**src/rtl/tdm_pkg.sv**
```systemverilog
// rtl/tdm_pkg.sv - shared types and constants for the 4-slot TDM demultiplexer
package tdm_pkg;

  localparam int SLOT_COUNT = 4;
  localparam int SLOT_W     = 2;

`ifdef TDM_DEMUX4_PARITY_EN
  typedef enum logic [2:0] {
    IDLE  = 3'd0,
    SLOT1 = 3'd1,
    SLOT2 = 3'd2,
    SLOT3 = 3'd3,
    PAR   = 3'd4
  } state_t;
`else
  typedef enum logic [1:0] {
    IDLE  = 2'd0,
    SLOT1 = 2'd1,
    SLOT2 = 2'd2,
    SLOT3 = 2'd3
  } state_t;
`endif

endpackage

```
**src/rtl/tdm_slot_counter.sv**
```systemverilog
// rtl/tdm_slot_counter.sv - slot index counter with clear, load-zero and advance
// load_zero together with advance restarts the count at 1 (resync onto slot 0).
module tdm_slot_counter
  import tdm_pkg::*;
(
  input  logic              clk,
  input  logic              clear,
  input  logic              load_zero,
  input  logic              advance,
  output logic [SLOT_W-1:0] count
);

  always_ff @(posedge clk) begin
    if (clear) begin
      count <= '0;
    end else if (load_zero) begin
      count <= advance ? SLOT_W'(1) : '0;
    end else if (advance) begin
      count <= count + SLOT_W'(1);
    end
  end

endmodule

```
**src/rtl/tdm_demux4.sv**
```systemverilog
// rtl/tdm_demux4.sv - 4-slot TDM demultiplexer with frame resync
// Optional trailing parity sample enabled by macro TDM_DEMUX4_PARITY_EN.
module tdm_demux4
  import tdm_pkg::*;
#(
  parameter int DATA_W = 1
) (
  input  logic              clk,
  input  logic              rst,
  input  logic [DATA_W-1:0] din,
  input  logic              din_valid,
  input  logic              frame,
  output logic [DATA_W-1:0] Y0,
  output logic [DATA_W-1:0] Y1,
  output logic [DATA_W-1:0] Y2,
  output logic [DATA_W-1:0] Y3,
  output logic [SLOT_W-1:0] sel,
  output logic              frame_done,
  output logic              sync_err
);

  state_t            state, next_state;
  logic [DATA_W-1:0] shadow [SLOT_COUNT-1];
  logic              store_en, load_y, done_set, err_set;
  logic              cnt_load_zero, cnt_advance;
  logic [SLOT_W-1:0] store_idx;
`ifdef TDM_DEMUX4_PARITY_EN
  logic [DATA_W-1:0] slot3;
  logic              slot3_en;
  logic              parity_ok;

  assign parity_ok = (shadow[0] ^ shadow[1] ^ shadow[2] ^ slot3 ^ din) == '0;
`endif

  // A frame-marked sample always lands in slot 0, whatever slot was expected.
  assign store_idx = frame ? '0 : sel;

  tdm_slot_counter u_slot_counter (
    .clk       (clk),
    .clear     (rst),
    .load_zero (cnt_load_zero),
    .advance   (cnt_advance),
    .count     (sel)
  );

  always_ff @(posedge clk) begin
    if (rst) state <= IDLE;
    else     state <= next_state;
  end

  always_comb begin
    next_state = state;
    if (din_valid) begin
      if (frame) begin
        next_state = SLOT1;
      end else begin
        case (state)
          IDLE:    next_state = IDLE;
          SLOT1:   next_state = SLOT2;
          SLOT2:   next_state = SLOT3;
`ifdef TDM_DEMUX4_PARITY_EN
          SLOT3:   next_state = PAR;
          PAR:     next_state = IDLE;
`else
          SLOT3:   next_state = IDLE;
`endif
          default: next_state = IDLE;
        endcase
      end
    end
  end

  always_comb begin
    store_en      = 1'b0;
    load_y        = 1'b0;
    done_set      = 1'b0;
    err_set       = 1'b0;
    cnt_load_zero = 1'b0;
    cnt_advance   = 1'b0;
`ifdef TDM_DEMUX4_PARITY_EN
    slot3_en      = 1'b0;
`endif
    if (din_valid) begin
      if (frame) begin
        store_en      = 1'b1;
        cnt_advance   = 1'b1;
        err_set       = (state != IDLE);
        cnt_load_zero = (state != IDLE);
      end else begin
        case (state)
          SLOT1, SLOT2: begin
            store_en    = 1'b1;
            cnt_advance = 1'b1;
          end
          SLOT3: begin
            cnt_advance = 1'b1;
`ifdef TDM_DEMUX4_PARITY_EN
            slot3_en    = 1'b1;
`else
            load_y      = 1'b1;
            done_set    = 1'b1;
`endif
          end
`ifdef TDM_DEMUX4_PARITY_EN
          PAR: begin
            cnt_load_zero = 1'b1;
            load_y        = parity_ok;
            done_set      = parity_ok;
            err_set       = !parity_ok;
          end
`endif
          default: ;
        endcase
      end
    end
  end

  always_ff @(posedge clk) begin
    if (rst) begin
      for (int i = 0; i < SLOT_COUNT - 1; i++) shadow[i] <= '0;
      Y0         <= '0;
      Y1         <= '0;
      Y2         <= '0;
      Y3         <= '0;
      frame_done <= 1'b0;
      sync_err   <= 1'b0;
`ifdef TDM_DEMUX4_PARITY_EN
      slot3      <= '0;
`endif
    end else begin
      frame_done <= done_set;
      sync_err   <= err_set;
      for (int i = 0; i < SLOT_COUNT - 1; i++) begin
        if (store_en && store_idx == SLOT_W'(i)) shadow[i] <= din;
      end
`ifdef TDM_DEMUX4_PARITY_EN
      if (slot3_en) slot3 <= din;
`endif
      if (load_y) begin
        Y0 <= shadow[0];
        Y1 <= shadow[1];
        Y2 <= shadow[2];
`ifdef TDM_DEMUX4_PARITY_EN
        Y3 <= slot3;
`else
        Y3 <= din;
`endif
      end
    end
  end

endmodule

```
**config.mk**
```make
export PLATFORM = ihp-sg13g2
export DESIGN_NAME = tdm_demux4
export DESIGN_NICKNAME = d
export VERILOG_FILES = /design/src/rtl/tdm_pkg.sv /design/src/rtl/tdm_slot_counter.sv /design/src/rtl/tdm_demux4.sv
export SDC_FILE = /design/constraint.sdc
export NUM_CORES = 1
export LEC_CHECK = 0
export BUFFER_PORTS_ARGS = -buffer_cell sg13g2_buf_4
export CORE_AREA = 20 20 83 86
export DETAILED_ROUTE_END_ITERATION = 10
export DIE_AREA = 0 0 103 106
export SLEW_MARGIN = 10
export SYNTH_ARGS = -nofsm -noshare
export SYNTH_HDL_FRONTEND = slang
export SYNTH_SLANG_ARGS = --single-unit
export TNS_END_PERCENT = 5
```
**constraint.sdc**
```tcl
create_clock -name clk -period 1.8 [get_ports clk]
set_clock_uncertainty 0.2 [all_clocks]
set_input_delay 0.27 -clock clk [delete_from_list [all_inputs] [get_ports clk]]
set_output_delay 0.27 -clock clk [all_outputs]
set_load 0.1 [all_outputs]
```
# Yosys cells after proc, flatten, opt, wreduce, memory -nomap -nowiden
# Memory sizes are Yosys's and may differ from the RTL's. A register that Yosys moved wholly into a read port is not among the register bits.
# Index checks and enable logic that the tools add are counted.
[totals] ff_bits=7 ram_bits=3 input_bits=5 output_inout_bits=8 elab_cells=56 n_memories=1
[memory_table] memory="shadow" words=3 width=1 read_ports=3 rd_ports_with_merged_regs=3 write_ports=3 line="tdm_demux4.sv:23" text="logic [DATA_W-1:0] shadow [SLOT_COUNT-1];"
[classes] n_addsub=1 eq_ne=5 mux=31 n_bitwise=3 reduce_logical=10
[ops] op="$mux 1" n=26
[ops] op="$mux 2" n=4
[ops] op="$eq 2x2->1 const B" n=3
[ops] op="$pmux 2 s3" n=1
[ops] op="$eq 2x1->1 const B" n=2
[ops] op="$logic_not 2->1" n=2
[ops] op="$reduce_bool 2->1" n=2
[ops] op="$reduce_or 2->1" n=2
[ops] op="$logic_and 1x1->1" n=3
[ops] op="$or 1x1->1" n=3
[ops] op="$reduce_or 3->1" n=1
[ops] op="$add 2x1->2 const B" n=1

# Logic depth before layout (Yosys ltp)
# Gate-level depths: netlist of the first run.
[depth] depth_word=10 ltp_mapped=5 ltp_nobuf=4

# Hierarchy
# A second synthesis of the first run with hierarchy kept.
[hier_totals] cells_unflattened=67 area_unflattened_um2=1181.2
[by_module_without_submodules] mod="tdm_demux4" instances=1 cells_each=58 area_per_inst_um2=999.7 seq_area_each_um2=538.9
[by_module_without_submodules] mod="tdm_slot_counter" instances=1 cells_each=9 area_per_inst_um2=181.4 seq_area_each_um2=98.0

# Least setup slack after synthesis of the first run
# Ideal clock, no wire load.
[synth_timing] path_kind="register to register" startpoint="reg u_slot_counter.count[1]" endpoint="mem shadow[2][0] (netlist: shadow[0][2])" setup_ns=0.126 arrival_ns=0.927 t_required_ns=1.474 slack_ns=0.547 path_stages_with_launch=5 n_path_buf=0 period_less_slack_ns=1.253 cell_sequence="dfrbpq_1 inv_1 nor4_1 nand2b_1 a21oi_1"
[synth_rtl] element="from (decl)" line="tdm_slot_counter.sv:10" text="output logic [SLOT_W-1:0] count"
[synth_rtl] element="from (signal assigned)" line="tdm_slot_counter.sv:17" text="count <= advance ? SLOT_W'(1) : '0;"
[synth_rtl] element="from (signal assigned)" line="tdm_slot_counter.sv:19" text="count <= count + SLOT_W'(1);"
[synth_rtl] element="to (decl)" line="tdm_demux4.sv:23"

==> impl_results.md, run 1 <==
* Post-CTS Resized at 0
* Largest Register: shadow
* Largest voltage drop on the vdd net at 2.05 mV
* Final hold violation count at 0
* Worst path setup slack after routing at 0.663 ns
* Status: finished clean
* Tap Cells at 0
* Library cell occupying the most area in the post-synthesis netlist: sg13g2_dfrbpq_1
* Average wire per standard cell at 19.5 um
* Antenna violations before repair at 0
* Post-placement setup slack at 0.577 ns
* Setup repair bufs after CTS at 0
* Maximum clock path buffer count at 2
* Fraction of synthesized cell area taken by the top area cell type at 0.538
* Count of hold-fix buffers inserted at cts at 0
* Post-Place Cell Area at 1440 um2
* Initial core utilization at 0.313
* Leakage power summed over all cells at 148 nW
* TritonCTS clock tree: built
* Starting DRC count in detailed routing at 96
* Total GRT Usage at 0.0277
* Vertical die dimension at 106 um
* Final RePlAce weighted congestion at 0.489
* Worst path arrival time at 1.01 ns
* Diodes inserted at 0
* Post-route DRC violation count at 0
* Transition time at the pin with the least slew margin at 0.244 ns
* Busiest grt layer: Metal2
* Number of warning messages in the yosys log at 2
* Die width at 103 um
* Power Density at 374 nW/um2
* Final setup fails at 0
* Non-filler cells in the finished layout at 98
* Kind of end point of the critical path: flip-flop
* Port Buf Inserts at 12
* Total of flip-flops plus latches after synthesis at 13
* Synthesis-to-layout area growth at 24.1%
* Start-to-end type of the worst setup path: flip-flop to flip-flop
* Global-route congestion overflow total at 0
* Metal2 Track Usage GR at 0.0763
* Final number of max-transition violations at 0
* Cell types occupying the most area after synthesis: sg13g2_dfrbpq_1 (54%), sg13g2_a21oi_1 (6.9%), sg13g2_nand2b_1 (6.9%)
* Fmax at 879 MHz
* CTS HTree Levels at 1
* Hold Path Class: input port to flip-flop
* Row count at 16
* Root Buffer Master: sg13g2_buf_2
* Number of flip-flops in the largest register at 3
* Shortest clock period the worst path allows after layout at 1.14 ns
* Nature of the critical path startpoint: flip-flop
* ANT nets after route at 0
* DR pass1 iterations at 4
* Metal3 global-route usage at 0.0402
* Metal4 track demand over resource at 0
* Total die area at 10,900 um2
* Placed wire-length estimate at 1490 um
* Largest regs: shadow (3), state (2), u_slot_counter.count (2)
* Core ar. at 3770 um2
* Insertion delay of the later-clocked pin in the worst-skew pair at 0.18 ns
* Gate count after technology mapping at 69
* Required time at the worst-slack endpoint at 1.67 ns
* Final wirelength at 1910 um
* Post-route total power at 0.000549 W
* Setup repair after global routing missed its margin: no
* Sequential-to-total area share from yosys stat at 0.538
* Placed cell count at 94
* Finished layout cell area at 1470 um2
* Vias in the first global route at 532
* Worst Path Buf+Inv at 0
* Worst path slowest cell: sg13g2_dfrbpq_1
* Vias per cell at 5.37
* CP max FO at 6
* Distinct cells, synth at 23
* Mean Syn Cell Area at 17.1 um2
* Worst stage delay on the critical path at 0.27 ns
* Ratio of cells with drive above 1 in the final layout at 0.184
* Pins over their fanout limit at 0
* Clock slew seen by the registers of the worst setup and hold paths at 0.08 ns
* CTS sink cnt at 13
* Crit-path cells: xnor2_1 -> nor4_1 -> nand2b_1 -> mux2_1
* Total negative slack at 0 ns
* Largest net degree at the start of global routing at 9
* Max-cap violation count at 0
* Final period utilization at 0.632
* Slew margin rel. at 0.903
* Via Count at 526
* Number of CTS-inserted buffers at 3
* Post-layout nets at 104
* Family with the most delay on the worst path: flip-flops
* Ports placed on the boundary at 13
* Syn Std Cell Area at 1180 um2
* Wire length of the first global-routing pass at 3200 um
==> report_power, final <==
group,internal [W],total [W],switching [W]
clock,0.0000353,0.0000955,0.0000601
sequential,0.000395,0.000399,0.00000397
combinational,0.0000194,0.0000544,0.0000350
==> area by class of cell <==
cell class / instances / area (um2)
sequential: 13 / 637
clock inverter: 1 / 5.44
timing repair buffer: 15 / 196
multi-input combinational: 48 / 481
inverter: 5 / 27.2
clock buffer: 3 / 27.2
fill: 254 / 2310
tie: 13 / 94.3
==> kinds of logic after synthesis <==
kind of cell	Yosys count	share of synthesized area
AOI/OAI and AO/OA	14	0.115
xor gates and xnor gates	1	0.0123
buffers and inverters	7	0.0491
DFF	13	0.538
muxes	1	0.0153
other	1	0.00613
and+or+nand+nor	32	0.264
==> routing by layer <==
metal / up-vias / routed length, um
Metal4: 0 / 54
Metal3: 11 / 839
Metal2: 222 / 1020
Metal1: 293 / -
Metal5: - / 0
==> cell usage after synthesis <==
cell / instances
sg13g2_dfrbpq_1: 13
sg13g2_a21oi_1: 9
sg13g2_nand2b_1: 9
sg13g2_nand2_1: 7
sg13g2_inv_1: 5
sg13g2_nor3_1: 4
sg13g2_nor4_1: 3
sg13g2_o21ai_1: 3
sg13g2_nand3_1: 2
sg13g2_a21o_1: 1
sg13g2_a221oi_1: 1
sg13g2_and4_1: 1
sg13g2_buf_1: 1
sg13g2_buf_8: 1
sg13g2_mux2_1: 1
sg13g2_nand2b_2: 1
sg13g2_nand3b_1: 1
sg13g2_nor2_1: 1
sg13g2_nor3_2: 1
sg13g2_or3_1: 1
sg13g2_or3_2: 1
sg13g2_tiehi: 1
sg13g2_xnor2_1: 1
==> layout by cell type, fill, tap and decap left out, drive strengths merged <==
master / synthesis / final
a21o: 1 / 1
a21oi: 9 / 9
a221oi: 1 / 1
and4: 1 / 1
buf: 2 / 18
dfrbpq: 13 / 13
inv: 5 / 6
mux2: 1 / 1
nand2: 7 / 7
nand2b: 10 / 10
nand3: 2 / 2
nand3b: 1 / 1
nor2: 1 / 1
nor3: 5 / 5
nor4: 3 / 3
o21ai: 3 / 3
or3: 2 / 2
tiehi: 1 / 13
xnor2: 1 / 1
==> worst paths after layout <==
check	start	end	slack, ns	depth (start not counted)
max	state[1]$_SDFFE_PP0P_	shadow[0][0]$_DFFE_PP_	0.66	4
min	rst	state[0]$_SDFFE_PP0P_	0.05	2
max reg2reg	state[1]$_SDFFE_PP0P_	shadow[0][0]$_DFFE_PP_	0.66	4
min reg2reg	shadow[0][0]$_DFFE_PP_	Y0$_SDFFE_PP0P_	0.11	2
==> per-stage QoR <==
stage / util / hold slack, ns
global placement: 0.380 / 0.0807
floorplan: - / 0.0730
detailed placement: 0.380 / 0.0929
finish: 0.389 / 0.0477
CTS: 0.389 / 0.0372
global route: 0.389 / 0.0275
Power figures use the tool's default switching activity.
==> inputs of run 2 (changes only) <==
Settings changed: ABC_AREA from default to 1.
Clock period 1.8 ns to 1 ns, I/O delays scaled along.
==> run 2 against run 1 <==
The run now ends with setup timing unresolved. Global-route usage rose by 0.43 points. Hold slack got worse by 0.034 ns. Via count rose by 17%. Die area did not move. Synthesized cell count rose by 16%. Critical path type unchanged. Highest routed layer unchanged.
==> impl_results.md, run 2 <==
* Hold Crit Depth at 3
* Worst path setup slack after routing at -0.0590 ns
* Placed cell count at 119
* Number of warning messages in the yosys log at 2
* Vertical die dimension at 106 um
* Placed wire-length estimate at 1670 um
* Ports placed on the boundary at 13
* Final period utilization at 1.06
* Startpoint of the lowest-slack hold path: rst
* Number of flip-flops in the largest register at 3
* CTS sink cnt at 13
* Power Density at 604 nW/um2
* Vias per cell at 4.82
* Total GRT Usage at 0.0321
* Largest regs: shadow (3), state (2), u_slot_counter.count (2)
* Synthesis-to-layout area growth at 42.1%
* Final setup fails at 3
* Fmax at 944 MHz
* Metal4 Routed Length at 28 um
* Via Count at 617
* Sequential cell area at 644 um2
* Clock slew seen by the registers of the worst setup and hold paths at 0.08 ns
* Setup slack, reg-to-reg at -0.06 ns
* Initial core utilization at 0.317
* Ratio of cells with drive above 1 in the final layout at 0.266
* Distinct cells, synth at 21
* CP max FO at 3
* Number of CTS-inserted buffers at 3
* Vias in the first global route at 655
* Most used cells in the layout excluding fill and tap cells: sg13g2_buf_1 (16), sg13g2_tiehi (13), sg13g2_inv_1 (12)
* Worst r2r path cells at 8
* Mean Syn Cell Area at 15.0 um2
* Most frequent standard cell in the layout excluding fill and tap cells: sg13g2_buf_1
* Hold Path Class: input port to flip-flop
* Metal2 routed wirelength after detailed routing at 1250 um
* Wire length of the first global-routing pass at 3760 um
* Worst path arrival time at 0.93 ns
* Post-route DRC violation count at 0
* Slew margin rel. at 0.912
* Status: finished, violations left
* Area used by multi-input combinational logic at 479 um2
* Tap Cells at 0
* Root Buffer Master: sg13g2_buf_2
* Dominant synthesized flop cell: sg13g2_dfrbpq_1
* Final hold violation count at 0
* Worst stage delay on the critical path at 0.22 ns
* Cell types occupying the most area after synthesis: sg13g2_dfrbpq_1 (53%), sg13g2_nand2_1 (7.9%), sg13g2_inv_1 (5.5%)
* Port Buf Inserts at 12
* Die width at 103 um
* Metal3 Routed Length at 957 um
* Post-placement setup slack at -0.0314 ns
* Total die area at 10,900 um2
* Total of flip-flops plus latches after synthesis at 13
* Max-cap violation count at 0
* Leading cell types by count after synthesis: sg13g2_dfrbpq_1 (13), sg13g2_nand2_1 (13), sg13g2_inv_1 (12)
* Pins over their fanout limit at 0
* Fraction of synthesized cell area taken by the top area cell type at 0.532
* Minimum hold slack at 0.0142 ns
* R2r endpoint: shadow[0][1]$_DFFE_PP_
* Largest net degree at the start of global routing at 9
* Insertion delay of the later-clocked pin in the worst-skew pair at 0.18 ns
* Number of fill cells at 246
* Final RePlAce weighted congestion at 0.470
* Average wire per standard cell at 17.4 um
* Starting DRC count in detailed routing at 23
* Crit-path cells: nand2_2 -> inv_2 -> nor2_2 -> nand3_1 -> buf_1 -> nand2_2 -> nand2_1 -> nand2_1
* Syn Std Cell Area at 1200 um2
* Worst Path Buf+Inv at 2
* ANT nets after route at 0
* DR pass1 iterations at 4
* Final number of max-transition violations at 0
* Leakage power summed over all cells at 136 nW
* Startpoint of the worst-slack reg-to-reg timing path: state[0]$_SDFFE_PP0P_
* Largest voltage drop on the vdd net at 2.42 mV
* CTS HTree Levels at 1
* Hold path endpoint: state[0]$_SDFFE_PP0P_
* Sequential-to-total area share from yosys stat at 0.532
* Core ar. at 3770 um2
* Post-layout nets at 134
* Global-route congestion overflow total at 0
* Start-to-end type of the worst setup path: flip-flop to flip-flop
* Nature of the critical path startpoint: flip-flop
* Post-route total power at 0.00103 W
* Diodes inserted at 0
* Library cell occupying the most area in the post-synthesis netlist: sg13g2_dfrbpq_1
* Violated checks: setup timing
* Worst path slowest cell: sg13g2_dfrbpq_2
* Final wirelength at 2230 um
* TritonCTS clock tree: built
* Largest Register: shadow
* Gate count after technology mapping at 80
* Setup repair after global routing missed its margin: yes
* Required time at the worst-slack endpoint at 0.87 ns
* Kind of end point of the critical path: flip-flop
* Non-filler cells in the finished layout at 128
* Family with the most delay on the worst path: simple AND/OR/NAND/NOR gates
* Antenna violations before repair at 0
* Row count at 16
* Transition time at the pin with the least slew margin at 0.221 ns
* Maximum clock path buffer count at 2
* Shortest clock period the worst path allows after layout at 1.06 ns
[run 2: cell count changes after synthesis, moves of 5 or more]
cell             change
sg13g2_nand2b_1      -9
sg13g2_nor2_1        +5
sg13g2_nand3_1       +5
sg13g2_nand2_1       +6
sg13g2_inv_1         +7
[run 2: how the worst max path moves through the flow]
stage	start	endpoint	slack, ns	cells after the start
2_1_floorplan	u_slot_counter.count[0]$_SDFFE_PP0P_	shadow[0][0]$_DFFE_PP_	-0.06	6
3_3_place_gp	din_valid	Y0$_SDFFE_PP0P_	-0.03	6
3_5_place_dp	din_valid	u_slot_counter.count[0]$_SDFFE_PP0P_	-0.03	6
4_1_cts	state[1]$_SDFFE_PP0P_	shadow[0][0]$_DFFE_PP_	-0.02	7
5_1_grt	state[0]$_SDFFE_PP0P_	shadow[0][0]$_DFFE_PP_	-0.13	8
6_report	state[0]$_SDFFE_PP0P_	shadow[0][1]$_DFFE_PP_	-0.06	8
[run 2: power by group]
part	total, W	switching, W	internal, W
Combinational	0.000128	0.0000782	0.0000501
Sequential	0.000727	0.00000819	0.000719
Clock	0.000172	0.000108	0.0000634
Total	0.00103	0.000195	0.000833
[run 2: area by class of cell]
type                    instances  area share
flip-flops and latches         13       0.378
tie cells                      13      0.0554
clock inverters                 1     0.00320
repair buffers                 33       0.215
multi-input cells              51       0.281
inverters                      14      0.0501
clock buffers                   3      0.0160
[run 2: worst min-delay path: cells and delay by family]
| kind | cells | cell delay (ns) |
|---|---|---|
| buffers and inverters | 2 | 0.17 |
| AOI/OAI and AO/OA | 1 | 0.04 |
[run 2: metrics by stage]
step                      utilization  area (um2)  TNS [ns]
after floorplan                     -        1290    -0.195
after global placement          0.418        1580   -0.0643
after detailed placement        0.418        1580    -0.189
after CTS                       0.448        1690   -0.0504
after global routing            0.451        1700    -0.427
final                           0.451        1700    -0.133
[run 2: metal layers]
metal   vias up  share of wire  GRT usage
Metal5        -              0          0
Metal4        0          0.013          0
Metal3        4           0.43     0.0487
Metal2      260           0.56     0.0851
Metal1      353              -          -
[run 2: timing repair]
action,in CTS,in global routing
pin swaps,2,1
hold endpoints to repair,5,0
hold buffers,3,0
gates resized for setup,5,3
setup buffers,2,0
endpoints found under the setup margin,4,9
[run 2: cell families (layout without fill, tap and decap cells)]
kind of cell / count (synthesis) / count (layout) / synth area share
other cells: 1 / 13 / 0.00606
compound gates: 15 / 15 / 0.126
buf+inv: 15 / 51 / 0.0758
simple gates: 36 / 36 / 0.261
flops: 13 / 13 / 0.532
==> inputs of run 3 (changes only) <==
Clock period 1 ns to 1.2 ns, I/O delays scaled along.
==> run 3 against run 2 <==
Largest power group unchanged. Cell area fell by 7.4%. Critical path type unchanged. Critical path depth did not move. Via count shrank 5.0%. Global-route usage hardly changed. Hold slack improved by 0.0080 ns. Core utilization decreased by 3.3 points. The flow now finishes without violations.
==> impl_results.md, run 3 (synthesis results as in run 2) <==
* Final wirelength at 2110 um
* Most common cell on crit path: sg13g2_nand2_1
* Vias per cell at 5.14
* Part of the power in registers at 0.719
* Vias in the first global route at 633
* Worst path slowest cell: sg13g2_dfrbpq_1
* CP max FO at 3
* Post-Place Cell Area at 1470 um2
* Status: finished clean
* R2r endpoint: shadow[0][1]$_DFFE_PP_
* Largest regs: shadow (3), state (2), u_slot_counter.count (2)
* Antenna violations before repair at 0
* Die width at 103 um
* Switching fraction of total power at 0.188
* Largest Register: shadow
* Row count at 16
* Highest routed layer: Metal4
* Required time at the worst-slack endpoint at 1.07 ns
* Starting DRC count in detailed routing at 55
* Pins over their fanout limit at 0
* Worst path arrival time at 0.93 ns
* Finished layout cell area at 1580 um2
* Final period utilization at 0.885
* Metal2 routed wirelength after detailed routing at 1110 um
* DR pass1 iterations at 4
* Part of the total power dissipated in the clock network at 0.173
* Total negative slack at 0 ns
* Fmax at 941 MHz
* Leakage power summed over all cells at 143 nW
* Transition time at the pin with the least slew margin at 0.230 ns
* Final setup fails at 0
* Final RePlAce weighted congestion at 0.494
* Crit-path cells: inv_1 -> nand2_1 -> nand3_1 -> nand2_1 -> nand2_1 -> a21oi_2 -> nand2_1 -> nand2_1
* Worst Path Buf+Inv at 1
* Comb pwr share at 0.109
* Setup slack, reg-to-reg at 0.14 ns
* Hold path endpoint: state[1]$_SDFFE_PP0P_
* Post-layout nets at 120
* Sw Pwr at 0.000158 W
* Via Count at 586
* Family with the most delay on the worst path: simple AND/OR/NAND/NOR gates
* Ports placed on the boundary at 13
* Maximum clock path buffer count at 2
* Tap Cells at 0
* Global-route congestion overflow total at 0
* Metal4 Routed Length at 79 um
* CTS sink cnt at 13
* Most used cells in the layout excluding fill and tap cells: sg13g2_tiehi (13), sg13g2_inv_1 (13), sg13g2_nand2_1 (13)
* Largest net degree at the start of global routing at 9
* Ratio of cells with drive above 1 in the final layout at 0.228
* Startpoint of the most critical setup path: state[0]$_SDFFE_PP0P_
* ANT nets after route at 0
* Port Buf Inserts at 12
* Insertion delay of the later-clocked pin in the worst-skew pair at 0.18 ns
* Final number of max-transition violations at 0
* Post-route DRC violation count at 0
* Hold Crit Depth at 3
* Largest voltage drop on the vdd net at 1.65 mV
* Power Density at 534 nW/um2
* Hold Path Class: input port to flip-flop
* Total die area at 10,900 um2
* Worst r2r path cells at 8
* Core ar. at 3770 um2
* CTS HTree Levels at 1
* Initial core utilization at 0.317
* Final hold violation count at 0
* Metal3 Routed Length at 920 um
* Final core utilization at 0.418
* Synthesis-to-layout area growth at 31.7%
* Kind of end point of the critical path: flip-flop
* Vertical die dimension at 106 um
* Slew margin rel. at 0.908
* Setup repair after global routing missed its margin: no
* Startpoint of the lowest-slack hold path: rst
* Root Buffer Master: sg13g2_buf_2
* Placed wire-length estimate at 1590 um
* Number of flip-flops in the largest register at 3
* Diodes inserted at 0
* Average wire per standard cell at 18.5 um
* Number of CTS-inserted buffers at 3
* Start-to-end type of the worst setup path: flip-flop to flip-flop
* Nature of the critical path startpoint: flip-flop
* Worst stage delay on the critical path at 0.23 ns
* Startpoint of the worst-slack reg-to-reg timing path: state[0]$_SDFFE_PP0P_
* Number of fill cells at 244
* Wire length of the first global-routing pass at 3760 um
* Clock slew seen by the registers of the worst setup and hold paths at 0.08 ns
* TritonCTS clock tree: built
* Total GRT Usage at 0.0317
* Shortest clock period the worst path allows after layout at 1.06 ns
* Max-cap violation count at 0
* Internal portion of total power at 0.000684 W
[run 3: cell count changes in the layout (fill, tap and decap cells not counted), moves of 2 or more]
cell and delta:
sg13g2_dfrbpq_1 +2, sg13g2_buf_1 -14, sg13g2_dfrbpq_2 -2, sg13g2_nand2_2 -2
sg13g2_nand2_1 +2
[run 3: layer usage]
metal | up-vias | GRT usage
Metal5 | - | 0
Metal4 | 0 | 0
Metal2 | 245 | 0.0910
Metal1 | 325 | -
Metal3 | 16 | 0.0431
[run 3: tightest hold or removal path, stage by stage]
cell and delay (ns):
sg13g2_buf_4 0.08, sg13g2_nor3_1 0.04, sg13g2_a21o_1 0.08
[run 3: layout make-up]
class,count,area [um2],area share
clock buffer,3,27.2,0.0173
clock inverter,1,5.44,0.00345
inverter,14,83.5,0.0529
multi-input combinational,51,463,0.293
sequential,13,640,0.406
tie,13,94.3,0.0598
timing repair buffer,19,263,0.167
[run 3: worst max path at each step]
stage | end | slack, ns | depth (start not counted)
after floorplan | shadow[0][2]$_DFFE_PP_ | 0.03 | 6
after global placement | shadow[0][1]$_DFFE_PP_ | 0.15 | 7
after CTS | shadow[0][1]$_DFFE_PP_ | 0.12 | 6
after detailed placement | shadow[0][1]$_DFFE_PP_ | 0.12 | 7
after global routing | shadow[0][1]$_DFFE_PP_ | 0.009 | 8
final | shadow[0][1]$_DFFE_PP_ | 0.14 | 8
[run 3: per-stage QoR]
| stage | hold WS, ns | setup WS, ns | cells | total power [W] |
|---|---|---|---|---|
| 2_1_floorplan | 0.0358 | 0.0277 | 92 | 0.000673 |
| 3_3_place_gp | 0.0776 | 0.150 | 105 | 0.000699 |
| 3_5_place_dp | 0.0873 | 0.122 | 105 | 0.000702 |
| 4_1_cts | 0.00793 | 0.122 | 112 | 0.000849 |
| 5_1_grt | 0.00938 | 0.00914 | 114 | 0.000880 |
| 6_report | 0.0222 | 0.138 | 114 | 0.000843 |
[run 3: timing repair]
action                     in CTS  in global routing
setup buffers                   0                  1
resized for setup               0                  1
hold buffers                    3                  1
setup endpoints to repair       0                  1
hold endpoints to repair        4                  1
[run 3: power groups by stage]
| stage | sequential (W) | clock, W | combinational, W |
|---|---|---|---|
| after CTS | 0.000604 | 0.000156 | 0.0000890 |
| after floorplan | 0.000636 | 0 | 0.0000372 |
| after detailed placement | 0.000619 | 0 | 0.0000831 |
| after global placement | 0.000618 | 0 | 0.0000812 |
| after global routing | 0.000604 | 0.000174 | 0.000101 |
| final | 0.000606 | 0.000145 | 0.0000915 |
